==> src/rtl/lut5_cfg_loader.sv <==
// lut5_cfg_loader: serially programmed bank of 5-input truth tables with a registered lookup port
module lut5_cfg_loader #(
    parameter int          NUM_LUTS = 8,
    parameter int          ADDR_W   = 3,
    parameter logic [31:0] RST_INIT = 32'hFFFF8000
) (
    input  logic              clk,
    input  logic              rst_n,
    input  logic              cfg_start,
    input  logic              cfg_sv,
    input  logic              cfg_sdi,
    output logic              cfg_busy,
    output logic              cfg_done,
    output logic              cfg_err,
    input  logic              lk_valid,
    input  logic [ADDR_W-1:0] lk_addr,
    input  logic [4:0]        lk_in,
    output logic              lk_out,
    output logic              lk_out_valid
);

    typedef enum logic [1:0] {IDLE, ADDR, DATA, COMMIT} state_t;

    localparam logic [ADDR_W:0] LIM = (ADDR_W + 1)'(NUM_LUTS);

    state_t              r_state;
    state_t              w_state_nxt;
    logic [4:0]          r_cnt;
    logic [4:0]          w_cnt_nxt;
    logic [ADDR_W-1:0]   r_addr;
    logic [ADDR_W-1:0]   w_addr_nxt;
    logic [31:0]         r_sr;
    logic [31:0]         w_sr_nxt;
    logic                r_done;
    logic                r_err;
    logic                w_done_nxt;
    logic                w_err_nxt;
    logic                w_wr;
    logic                w_addr_ok;
    logic                w_last_addr;
    logic                w_last_data;
    logic                w_lk_bit;
    logic [31:0]         r_mem [NUM_LUTS];
    logic                r_lk_out;
    logic                r_lk_out_valid;

    assign w_addr_ok   = {1'b0, r_addr} < LIM;
    assign w_last_addr = r_cnt == 5'(ADDR_W - 1);
    assign w_last_data = r_cnt == 5'd31;

    assign cfg_busy     = r_state != IDLE;
    assign cfg_done     = r_done;
    assign cfg_err      = r_err;
    assign lk_out       = r_lk_out;
    assign lk_out_valid = r_lk_out_valid;

    // Frame sequencing: commit is uninterruptible, cfg_start elsewhere (re)opens a frame
    always_comb begin
        w_state_nxt = r_state;
        w_cnt_nxt   = r_cnt;
        w_addr_nxt  = r_addr;
        w_sr_nxt    = r_sr;
        w_done_nxt  = 1'b0;
        w_err_nxt   = 1'b0;
        w_wr        = 1'b0;
        if (r_state == COMMIT) begin
            w_state_nxt = IDLE;
            w_wr        = w_addr_ok;
            w_done_nxt  = w_addr_ok;
            w_err_nxt   = !w_addr_ok;
        end else if (cfg_start) begin
            w_state_nxt = ADDR;
            w_cnt_nxt   = 5'd0;
            w_err_nxt   = r_state != IDLE;
        end else if (cfg_sv && r_state == ADDR) begin
            w_addr_nxt  = ADDR_W'({r_addr, cfg_sdi});
            w_cnt_nxt   = w_last_addr ? 5'd0 : r_cnt + 5'd1;
            w_state_nxt = w_last_addr ? DATA : ADDR;
        end else if (cfg_sv && r_state == DATA) begin
            w_sr_nxt    = {r_sr[30:0], cfg_sdi};
            w_cnt_nxt   = w_last_data ? 5'd0 : r_cnt + 5'd1;
            w_state_nxt = w_last_data ? COMMIT : DATA;
        end
    end

    // FSM state register
    always_ff @(posedge clk) begin
        if (!rst_n) r_state <= IDLE;
        else        r_state <= w_state_nxt;
    end

    // Frame datapath and status pulses
    always_ff @(posedge clk) begin
        if (!rst_n) begin
            r_cnt  <= '0;
            r_addr <= '0;
            r_sr   <= '0;
            r_done <= 1'b0;
            r_err  <= 1'b0;
        end else begin
            r_cnt  <= w_cnt_nxt;
            r_addr <= w_addr_nxt;
            r_sr   <= w_sr_nxt;
            r_done <= w_done_nxt;
            r_err  <= w_err_nxt;
        end
    end

    // Table storage: reset reloads the default function, commit writes one entry
    always_ff @(posedge clk) begin
        for (int k = 0; k < NUM_LUTS; k++) begin
            if (!rst_n)                                   r_mem[k] <= RST_INIT;
            else if (w_wr && r_addr == ADDR_W'(k))        r_mem[k] <= r_sr;
        end
    end

    // Lookup mux; unpopulated addresses read as zero
    always_comb begin
        w_lk_bit = 1'b0;
        for (int k = 0; k < NUM_LUTS; k++)
            if (lk_addr == ADDR_W'(k)) w_lk_bit = r_mem[k][lk_in];
    end

    // Registered lookup result; reads pre-commit contents on a same-cycle write
    always_ff @(posedge clk) begin
        if (!rst_n) begin
            r_lk_out       <= 1'b0;
            r_lk_out_valid <= 1'b0;
        end else begin
            r_lk_out_valid <= lk_valid;
            if (lk_valid) r_lk_out <= w_lk_bit;
        end
    end

endmodule

==> config.mk <==
export PLATFORM = ihp-sg13g2
export DESIGN_NAME = lut5_cfg_loader
export DESIGN_NICKNAME = d
export VERILOG_FILES = /design/src/rtl/lut5_cfg_loader.sv
export SDC_FILE = /design/constraint.sdc
export NUM_CORES = 1
export LEC_CHECK = 0
export BUFFER_PORTS_ARGS = -buffer_cell sg13g2_buf_2
export CORE_MARGIN = 17
export CORE_UTILIZATION = 53
export DETAILED_ROUTE_END_ITERATION = 6
export PLACE_DENSITY_LB_ADDON = 0.1
export SLEW_MARGIN = 20
export SYNTH_ARGS = -nofsm -noshare
export SYNTH_HDL_FRONTEND = slang
export SYNTH_SLANG_ARGS = --single-unit
==> constraint.sdc <==
create_clock -name clk -period 1.44 [get_ports clk]
set_clock_uncertainty 0.2 [all_clocks]
set_input_delay 0.072 -clock clk [delete_from_list [all_inputs] [get_ports clk]]
set_output_delay 0.072 -clock clk [all_outputs]
set_load 0.005 [all_outputs]
==> qor.csv, run 1 <==
metric,value,unit
yosysUniqueCellTypes,36,
violations,setup timing,
ir_worst_vdd,7.59,mV
endpoint,lk_out$_SDFFE_PN0P_,
drt_iter0_drc,698,
cts_buffers,47,
fp.dieH,262,um
start_util,0.543,
grt_overflow,0,
fmax,0.687,GHz
grt_pass1_wl,81100,um
synth_area,27500,um2
ys_top_cells_by_area,"dfrbpq_1 (54%), mux4_1 (8.7%), a21oi_1 (5.3%)",
final_hold_viol_count,0,
critPathLaunch,lk_addr[2],
power.density,558,nW/um2
power.leakage,1310,nW
nNetsFinal,1936,
grt_antenna_before_repair,0,
drc,0,
yosys_warnings,1,
grt_pass1_vias,11400,
rr_worst_depth,7,
pre_cts_slack,-0.212,ns
hold_path_depth,4,
synth_top_area_share,0.537,
syn_to_final_growth,20.8,%
routedWlPerCell,27.1,um
final_max_slew_viol_count,0,
place_congestion,0.494,
dpl-instance-area,30700,um2
period_needed,1.46,ns
final_cells,1923,
drv_cap,0,
clock-sinks,302,
rows,59,
hpwl,39800,um
synth_common_cells,"dfrbpq_1 (302), nor2_1 (171), a21oi_1 (162)",
nWellTaps,0,
critPathMaxFanout,7,
layout-drive-gt1-share,0.112,
h-tree-depth,3,
stdcell_area,33300,um2
die_area,68600,um2
r2r_start,r_mem[0][111]$_SDFFCE_PN1P_,
routed_via_density,5.91,
syn-instance-count,1436,
relSlewSlack,0.880,
vias,11400,
grt_max_degree,9,
insertion_delay,0.31,ns
synth_area_per_cell,19.2,um2
setup_viol,1,
cts_tree,built,
clockBufferDepth,3,
end_kind,flip-flop,
wl,52100,um
start_kind,primary input,
path_clk_slew,0.03,ns
yosysSeqAreaShare,0.537,
worst_pin_slew,0.302,ns
post-place-cells,1864,
rsz0062_at_grt,yes,
p_total,18.6,mW
antennaDiodeCount,0,
hold_class,in2reg,
drtPass1Iterations,4,
yosys.area.top_type,dfrbpq_1,
r2r_slack,-0.01,ns
setup_ws,-0.0152,ns
status,"finished, violations left",
gr-usage-all-layers,0.100,
ys.flop_type,dfrbpq_1,
pin_count,19,
synth_most_common_cell,dfrbpq_1,
die_w,262,um
cts_root_buffer,buf_8,
crit_required,1.43,ns
drv_fanout,0,
ant_nets,0,
rr_endpoint,lk_out$_SDFFE_PN0P_,
utilization,0.656,
coreArea,50700,um2
synth_seq_cells,302,
crit_arrival,1.44,ns
finalCritPeriodShare,1.01,
crit_type,in2reg,
io_buffers,18,
==> how the worst min path moves through the flow <==
stage                     startpoint                       to  slack, ns
final                     lk_addr[0]      lk_out$_SDFFE_PN0P_       0.03
after global routing      lk_addr[0]      lk_out$_SDFFE_PN0P_       0.03
after global placement     cfg_start       cfg_err$_SDFF_PP0_       0.07
after CTS                 lk_addr[0]      lk_out$_SDFFE_PN0P_       0.01
after detailed placement   cfg_start       cfg_err$_SDFF_PP0_       0.06
after floorplan             lk_valid  lk_out_valid$_SDFF_PN0_      -0.04
==> registers in the layout, indices dropped and copies added (netlist names) <==
| register | flops |
|---|---|
| cfg_err | 1 |
| r_addr | 3 |
| lk_out | 1 |
| r_mem | 256 |
| r_sr | 32 |
| lk_out_valid | 1 |
| r_cnt | 5 |
| r_state | 2 |
| cfg_done | 1 |
==> critical path: stages <==
cell and delay, ns:
dlygate4sd3_1 0.37, buf_2 0.12, nor2b_1 0.16, nand3_1 0.14
nor4_1 0.26, nor4_2 0.12, and4_1 0.13, a21oi_2 0.07
==> layout by cell type (no fill, tap or decap), drive strengths merged, types with 10 or more instances in the layout <==
master  synthesis  routed
a21oi         163     163
and2           30      30
inv            19      20
nand4          18      18
buf           148     327
dfrbpq        302     302
nor2b         161     161
nor2          172     172
nand2b         12      12
tiehi           1     302
nand2          11      11
or2            10      10
o21ai         131     131
nand3         127     127
mux4           63      63
mux2           37      37
==> per-stage QoR <==
step / TNS, ns / hold WS [ns]
after floorplan: 0 / -0.0415
after global placement: -0.184 / 0.0721
after detailed placement: -0.236 / 0.0633
after CTS: -0.0408 / 0.0127
after global routing: -1.35 / 0.0316
final: -0.0152 / 0.0297
==> cell families after synthesis <==
group	after synthesis	synth area share
and+or+nand+nor	561	0.176
muxes	100	0.112
other	1	0.000264
buffers and inverters	167	0.0725
xor gates and xnor gates	4	0.00211
AOI/OAI and AO/OA	301	0.100
DFF	302	0.537
==> layer usage <==
metal	vias to the layer above	track usage	routed length (um)
Metal5	-	0	15
Metal4	2	0	1080
Metal3	206	0.148	21300
Metal2	5204	0.266	29700
Metal1	5960	-	-
==> area by class of cell <==
type	instances	area, um2
repair buffers	284	3290
multi-input cells	966	10800
tie cells	302	2190
clock inverters	1	7.26
flip-flops and latches	302	14800
fillers	2444	17500
clock buffers	49	2030
inverters	19	103
==> where the power goes <==
group	switching [mW]	internal (mW)	total, mW
combinational	0.350	0.422	0.773
clock	2.47	4.48	6.95
sequential	0.00584	10.8	10.8
==> what timing repair did <==
action,4_1_cts,5_1_grt
pin swaps,1,5
setup buffers,0,3
hold buffers,6,0
setup endpoints to repair,5,151
endpoints found under the hold margin,16,0
resized for setup,4,67
Note: power is estimated with default switching activity, not from simulation.
==> run 2, diff against run 1 <==
--- a/config.mk
+++ b/config.mk
@@ -10,6 +10,7 @@
 export CORE_UTILIZATION = 53
 export DETAILED_ROUTE_END_ITERATION = 6
 export PLACE_DENSITY_LB_ADDON = 0.1
+export RECOVER_POWER = 100
 export SLEW_MARGIN = 20
 export SYNTH_ARGS = -nofsm -noshare
 export SYNTH_HDL_FRONTEND = slang
==> run 2 against run 1 <==
The flow still finishes with violations (setup timing); wire length about the same; worst hold slack got worse by 0.0057 ns; maximum frequency barely moved; clock power about the same; power hardly changed; register-to-register slack about the same; non-clock buffer count did not move; final cell count unchanged; via count decreased by 0.21%; sequential share of layout area is 0.14 points higher; largest power group unchanged; highest routed layer unchanged.
==> qor.csv, run 2 (synthesis gave the netlist of run 1 again) <==
metric,value,unit
status,"finished, violations left",
violations,setup timing,
start_util,0.543,
cts_root_buffer,buf_8,
crit_required,1.43,ns
fp.dieH,262,um
final_cells,1923,
grt_antenna_before_repair,0,
top_register,r_mem,
place_congestion,0.494,
slowest_delay,0.23,ns
wl,52100,um
fmax,0.687,GHz
start_kind,flip-flop,
drc,0,
pre_cts_slack,-0.212,ns
path_cells,mux4_1 -> mux4_1 -> nand3_1 -> nand4_1 -> nor3_2 -> and4_1 -> a21oi_2,
clockBufferDepth,3,
finalCritPeriodShare,1.01,
cts_buffers,47,
drv_fanout,0,
syn_to_final_growth,20.4,%
antennaDiodeCount,0,
routed_via_density,5.90,
cp.buffers_inverters,0,
grt_pass1_vias,11400,
path_clk_slew,0.03,ns
wl_metal4,1230,um
clock-sinks,302,
insertion_delay,0.31,ns
coreArea,50700,um2
final_max_slew_viol_count,0,
seq_area,14800,um2
grt_pass1_wl,81100,um
cts_tree,built,
rows,59,
grt_max_degree,9,
pin_count,19,
metal3WireLength,21300,um
cpMostUsedCell,mux4_1,
power.density,560,nW/um2
die_area,68600,um2
cp_top_family,multiplexers,
relSlewSlack,0.891,
nWellTaps,0,
crit_arrival,1.44,ns
final_common_cell,tiehi,
setup_viol,5,
drt_iter0_drc,715,
metal2Wirelength,29600,um
grt_overflow,0,
nFillCells,2462,
routedWlPerCell,27.1,um
multiInputGateArea,10800,um2
largest_reg_flops,256,
io_buffers,18,
period_needed,1.46,ns
vias,11300,
drtPass1Iterations,4,
layout-drive-gt1-share,0.103,
critPathMaxFanout,2,
h-tree-depth,3,
cp_slowest_cell,mux4_1,
gr-usage-all-layers,0.100,
setup_ws,-0.0155,ns
utilization,0.653,
ir_worst_vdd,7.58,mV
rsz0062_at_grt,yes,
crit_type,reg2reg,
power.leakage,1310,nW
hpwl,39800,um
nNetsFinal,1936,
mostFrequentLayoutCells,"tiehi (302), dfrbpq_1 (299), nor2b_1 (160), buf_1 (160), nor2_1 (158)",
worst_pin_slew,0.273,ns
hold_class,in2reg,
drv_cap,0,
final_hold_viol_count,0,
end_kind,flip-flop,
reg_top3,"r_mem x256, r_sr x32, r_cnt x5",
die_w,262,um
post-place-cells,1864,
ant_nets,0,
-- run 2: area by class of cell --
type | instances | share of cell area
inverters | 19 | 0.00312
clock buffers | 49 | 0.0611
repair buffers | 284 | 0.0963
clock inverters | 1 | 0.000219
tie cells | 302 | 0.0661
flip-flops and latches | 302 | 0.446
multi-input cells | 966 | 0.327
-- run 2: routing by layer --
| layer | up-vias | part of all wire | GRT usage |
|---|---|---|---|
| Metal5 | - | 0.00050 | 0 |
| Metal4 | 4 | 0.024 | 0 |
| Metal3 | 208 | 0.41 | 0.148 |
| Metal2 | 5174 | 0.57 | 0.266 |
| Metal1 | 5962 | - | - |
-- run 2: worst register-to-register path: stages, from the launching register on --
cell,delay [ns]
dfrbpq_2,0.19
mux4_1,0.21
mux4_1,0.23
nand3_1,0.05
nand4_1,0.11
nor3_2,0.09
and4_1,0.18
a21oi_2,0.06
-- run 2: timing repair --
item | in CTS | in global routing
pin swaps | 1 | 5
setup buffers | 0 | 3
hold buffers | 6 | 0
endpoints found under the setup margin | 5 | 151
gates resized for setup | 4 | 67
endpoints found under the hold margin | 16 | 0
-- run 2: worst paths after layout --
check / start / endpoint / slack [ns] / depth (start not counted)
max: r_mem[0][111]$_SDFFCE_PN1P_ / lk_out$_SDFFE_PN0P_ / -0.02 / 7
min: lk_addr[0] / lk_out$_SDFFE_PN0P_ / 0.02 / 4
max reg2reg: r_mem[0][111]$_SDFFCE_PN1P_ / lk_out$_SDFFE_PN0P_ / -0.02 / 7
min reg2reg: r_mem[0][3]$_SDFFCE_PN0P_ / r_mem[0][3]$_SDFFCE_PN0P_ / 0.10 / 2
-- run 2: metrics by stage --
stage          hold slack, ns  instance area [um2]  TNS, ns  power (mW)
3_5_place_dp           0.0633                30700   -0.236        11.7
4_1_cts                0.0127                32900  -0.0408        18.6
5_1_grt                0.0316                33200    -7.22        19.0
2_1_floorplan         -0.0415                29700        0        11.5
6_report               0.0240                33200  -0.0190        18.6
3_3_place_gp           0.0721                30700   -0.184        11.7
-- run 2: where the power goes --
group | internal (mW) | switching [mW]
clock | 4.48 | 2.48
combinational | 0.420 | 0.349
sequential | 10.8 | 0.00576
total | 15.7 | 2.83
==> run 3, diff against run 2 <==
--- a/config.mk
+++ b/config.mk
@@ -5,6 +5,7 @@
 export SDC_FILE = /design/constraint.sdc
 export NUM_CORES = 1
 export LEC_CHECK = 0
+export ABC_AREA = 1
 export BUFFER_PORTS_ARGS = -buffer_cell sg13g2_buf_2
 export CORE_MARGIN = 17
 export CORE_UTILIZATION = 53
==> run 3 against run 2 <==
The run now ends clean; combinational power up 12%; die area down 1.9%; critical path depth up 3; first-iteration DRC count down 17%; count of clock-buffer cells in the layout unchanged; synthesized cell count up 15%; register-to-register slack better by 0.08 ns; synthesized area down 2.1%; highest routed layer unchanged.
==> qor.csv, run 3 <==
metric,value,unit
status,"complete, no violations",
pwr-share-clk,0.372,
hpwl,39300,um
reg_top3,"r_mem x256, r_sr x32, r_cnt x5",
syn_to_final_growth,21.5,%
layout-drive-gt1-share,0.120,
utilization,0.652,
synth_area_per_cell,16.3,um2
crit_arrival,1.35,ns
r2r_start,r_state[1]$_SDFFE_PP0P_,
routedWlPerCell,23.9,um
rows,59,
start_kind,flip-flop,
final_hold_viol_count,0,
wl,51800,um
synth_most_common_cell,dfrbpq_1,
mostFrequentLayoutCells,"tiehi (302), dfrbpq_1 (301), nand2_1 (237)",
finalCritPeriodShare,0.956,
syn-instance-count,1650,
cts_tree,built,
cp_top_family,simple AND/OR/NAND/NOR gates,
drv_cap,0,
synth_top_area_share,0.549,
routed_via_density,5.65,
nNetsFinal,2182,
p_total,18.6,mW
top_register,r_mem,
final_common_cell,tiehi,
grt_pass1_vias,12600,
die_area,67300,um2
grt_antenna_before_repair,0,
p_sw,2.97,mW
grt_pass1_wl,82000,um
dpl-instance-area,30100,um2
path_cells,nand2_2 -> nor3_2 -> buf_8 -> nand2_2 -> buf_8 -> inv_8 -> nor2_2 -> buf_4 -> nand2_1 -> o21ai_1,
final_cells,2169,
critPathLaunch,r_state[1]$_SDFFE_PP0P_,
ys.flop_type,dfrbpq_1,
worst_pin_slew,0.308,ns
cts_root_buffer,buf_8,
antennaDiodeCount,0,
ir_worst_vdd,20.6,mV
largest_reg_flops,256,
h-tree-depth,3,
relSlewSlack,0.877,
die_w,260,um
slowest_delay,0.22,ns
drtPass1Iterations,5,
crit_type,reg2reg,
cp_slowest_cell,nor2_2,
hold_class,in2reg,
yosys.area.top_type,dfrbpq_1,
power.leakage,1290,nW
gr-usage-all-layers,0.100,
fin_hold_ws,0.0361,ns
final_max_slew_viol_count,0,
grt_max_degree,9,
end_kind,flip-flop,
start_util,0.537,
synth_seq_cells,302,
io_buffers,18,
pin_count,19,
critPathMaxFanout,8,
ant_nets,0,
clockBufferDepth,3,
cts_buffers,47,
yosys_warnings,1,
cp.buffers_inverters,4,
path_clk_slew,0.03,ns
synth_area,27000,um2
ys_top_cells_by_area,"dfrbpq_1 (55%), nand2_1 (7.3%), o21ai_1 (7.1%)",
stdcell_area,32700,um2
fp.dieH,260,um
drt_iter0_drc,596,
combPwrFrac,0.046,
drc,0,
period_needed,1.38,ns
yosysSeqAreaShare,0.549,
coreArea,50200,um2
hold_start,rst_n,
fmax,0.727,GHz
intPower,15.7,mW
nWellTaps,0,
setup_viol,0,
rsz0062_at_grt,yes,
seq_power_share,0.582,
place_congestion,0.453,
grt_overflow,0,
insertion_delay,0.31,ns
clock-sinks,302,
crit_required,1.42,ns
vias,12300,
post-place-cells,2097,
power.density,569,nW/um2
drv_fanout,0,
yosysUniqueCellTypes,28,
synth_common_cells,"dfrbpq_1 (302), nand2_1 (270), inv_1 (223)",
sw_frac_of_total,0.160,
run 3: cell count changes after synthesis, moves of 73 or more:
cell	previous run	this run
nand2_1	10	270
inv_1	19	223
nor2b_1	160	5
nor2_1	171	30
a22oi_1	5	138
o21ai_1	131	211
a21oi_1	162	89
run 3: worst paths after layout:
path	endpoint	slack, ns	depth (start not counted)
worst max register to register	r_mem[0][44]$_SDFFCE_PN0P_	0.06	10
worst min register to register	r_mem[1][0]$_SDFFCE_PN0P_	0.09	2
worst min-delay path	r_mem[1][119]$_SDFFCE_PN1P_	0.04	6
worst max-delay path	r_mem[0][44]$_SDFFCE_PN0P_	0.06	10
run 3: cell families after synthesis:
| group | share of synthesized area |
|---|---|
| and+or+nand+nor | 0.167 |
| other | 0.000269 |
| buffers and inverters | 0.121 |
| DFF | 0.549 |
| AOI/OAI and AO/OA | 0.163 |
run 3: cell type report:
class / instances / area (um2)
multi-input cells: 997 / 9010
clock buffers: 49 / 2030
clock inverters: 1 / 7.26
tie cells: 302 / 2190
inverters: 236 / 1380
repair buffers: 282 / 3330
fillers: 2536 / 17500
flip-flops and latches: 302 / 14800
run 3: layer usage:
layer	global-route usage	routed length, um
Metal2	0.255	28000
Metal3	0.155	22200
Metal4	0.00108	1560
Metal5	0	52
run 3: timing repair:
item / CTS / global route
setup endpoints to repair: 92 / 225
setup buffers: 7 / 11
gates resized for setup: 15 / 55
pin swaps: 1 / 7
hold buffers: 7 / 0
hold endpoints to repair: 23 / 0
run 3: power groups by stage:
stage | combinational [mW] | sequential (mW) | clock [mW]
floorplan | 0.593 | 10.9 | 0
global placement | 0.795 | 10.9 | 0
detailed placement | 0.803 | 10.9 | 0
CTS | 0.827 | 10.8 | 6.98
global route | 0.958 | 10.8 | 7.28
finish | 0.864 | 10.8 | 6.93
run 3: worst min-delay path, delay by kind of cell:
kind,cells,cell delay (ns)
buffers and inverters,3,0.20
AND/OR/NAND/NOR,2,0.12
AO/OA/AOI/OAI,1,0.08
run 3: per-stage QoR:
step                TNS (ns)  worst slack (ns)
finish                     0            0.0637
global route           -1.25           -0.0451
CTS                        0           0.00186
detailed placement     -1.63            -0.488
global placement      -0.484            -0.173
floorplan                  0             0.242
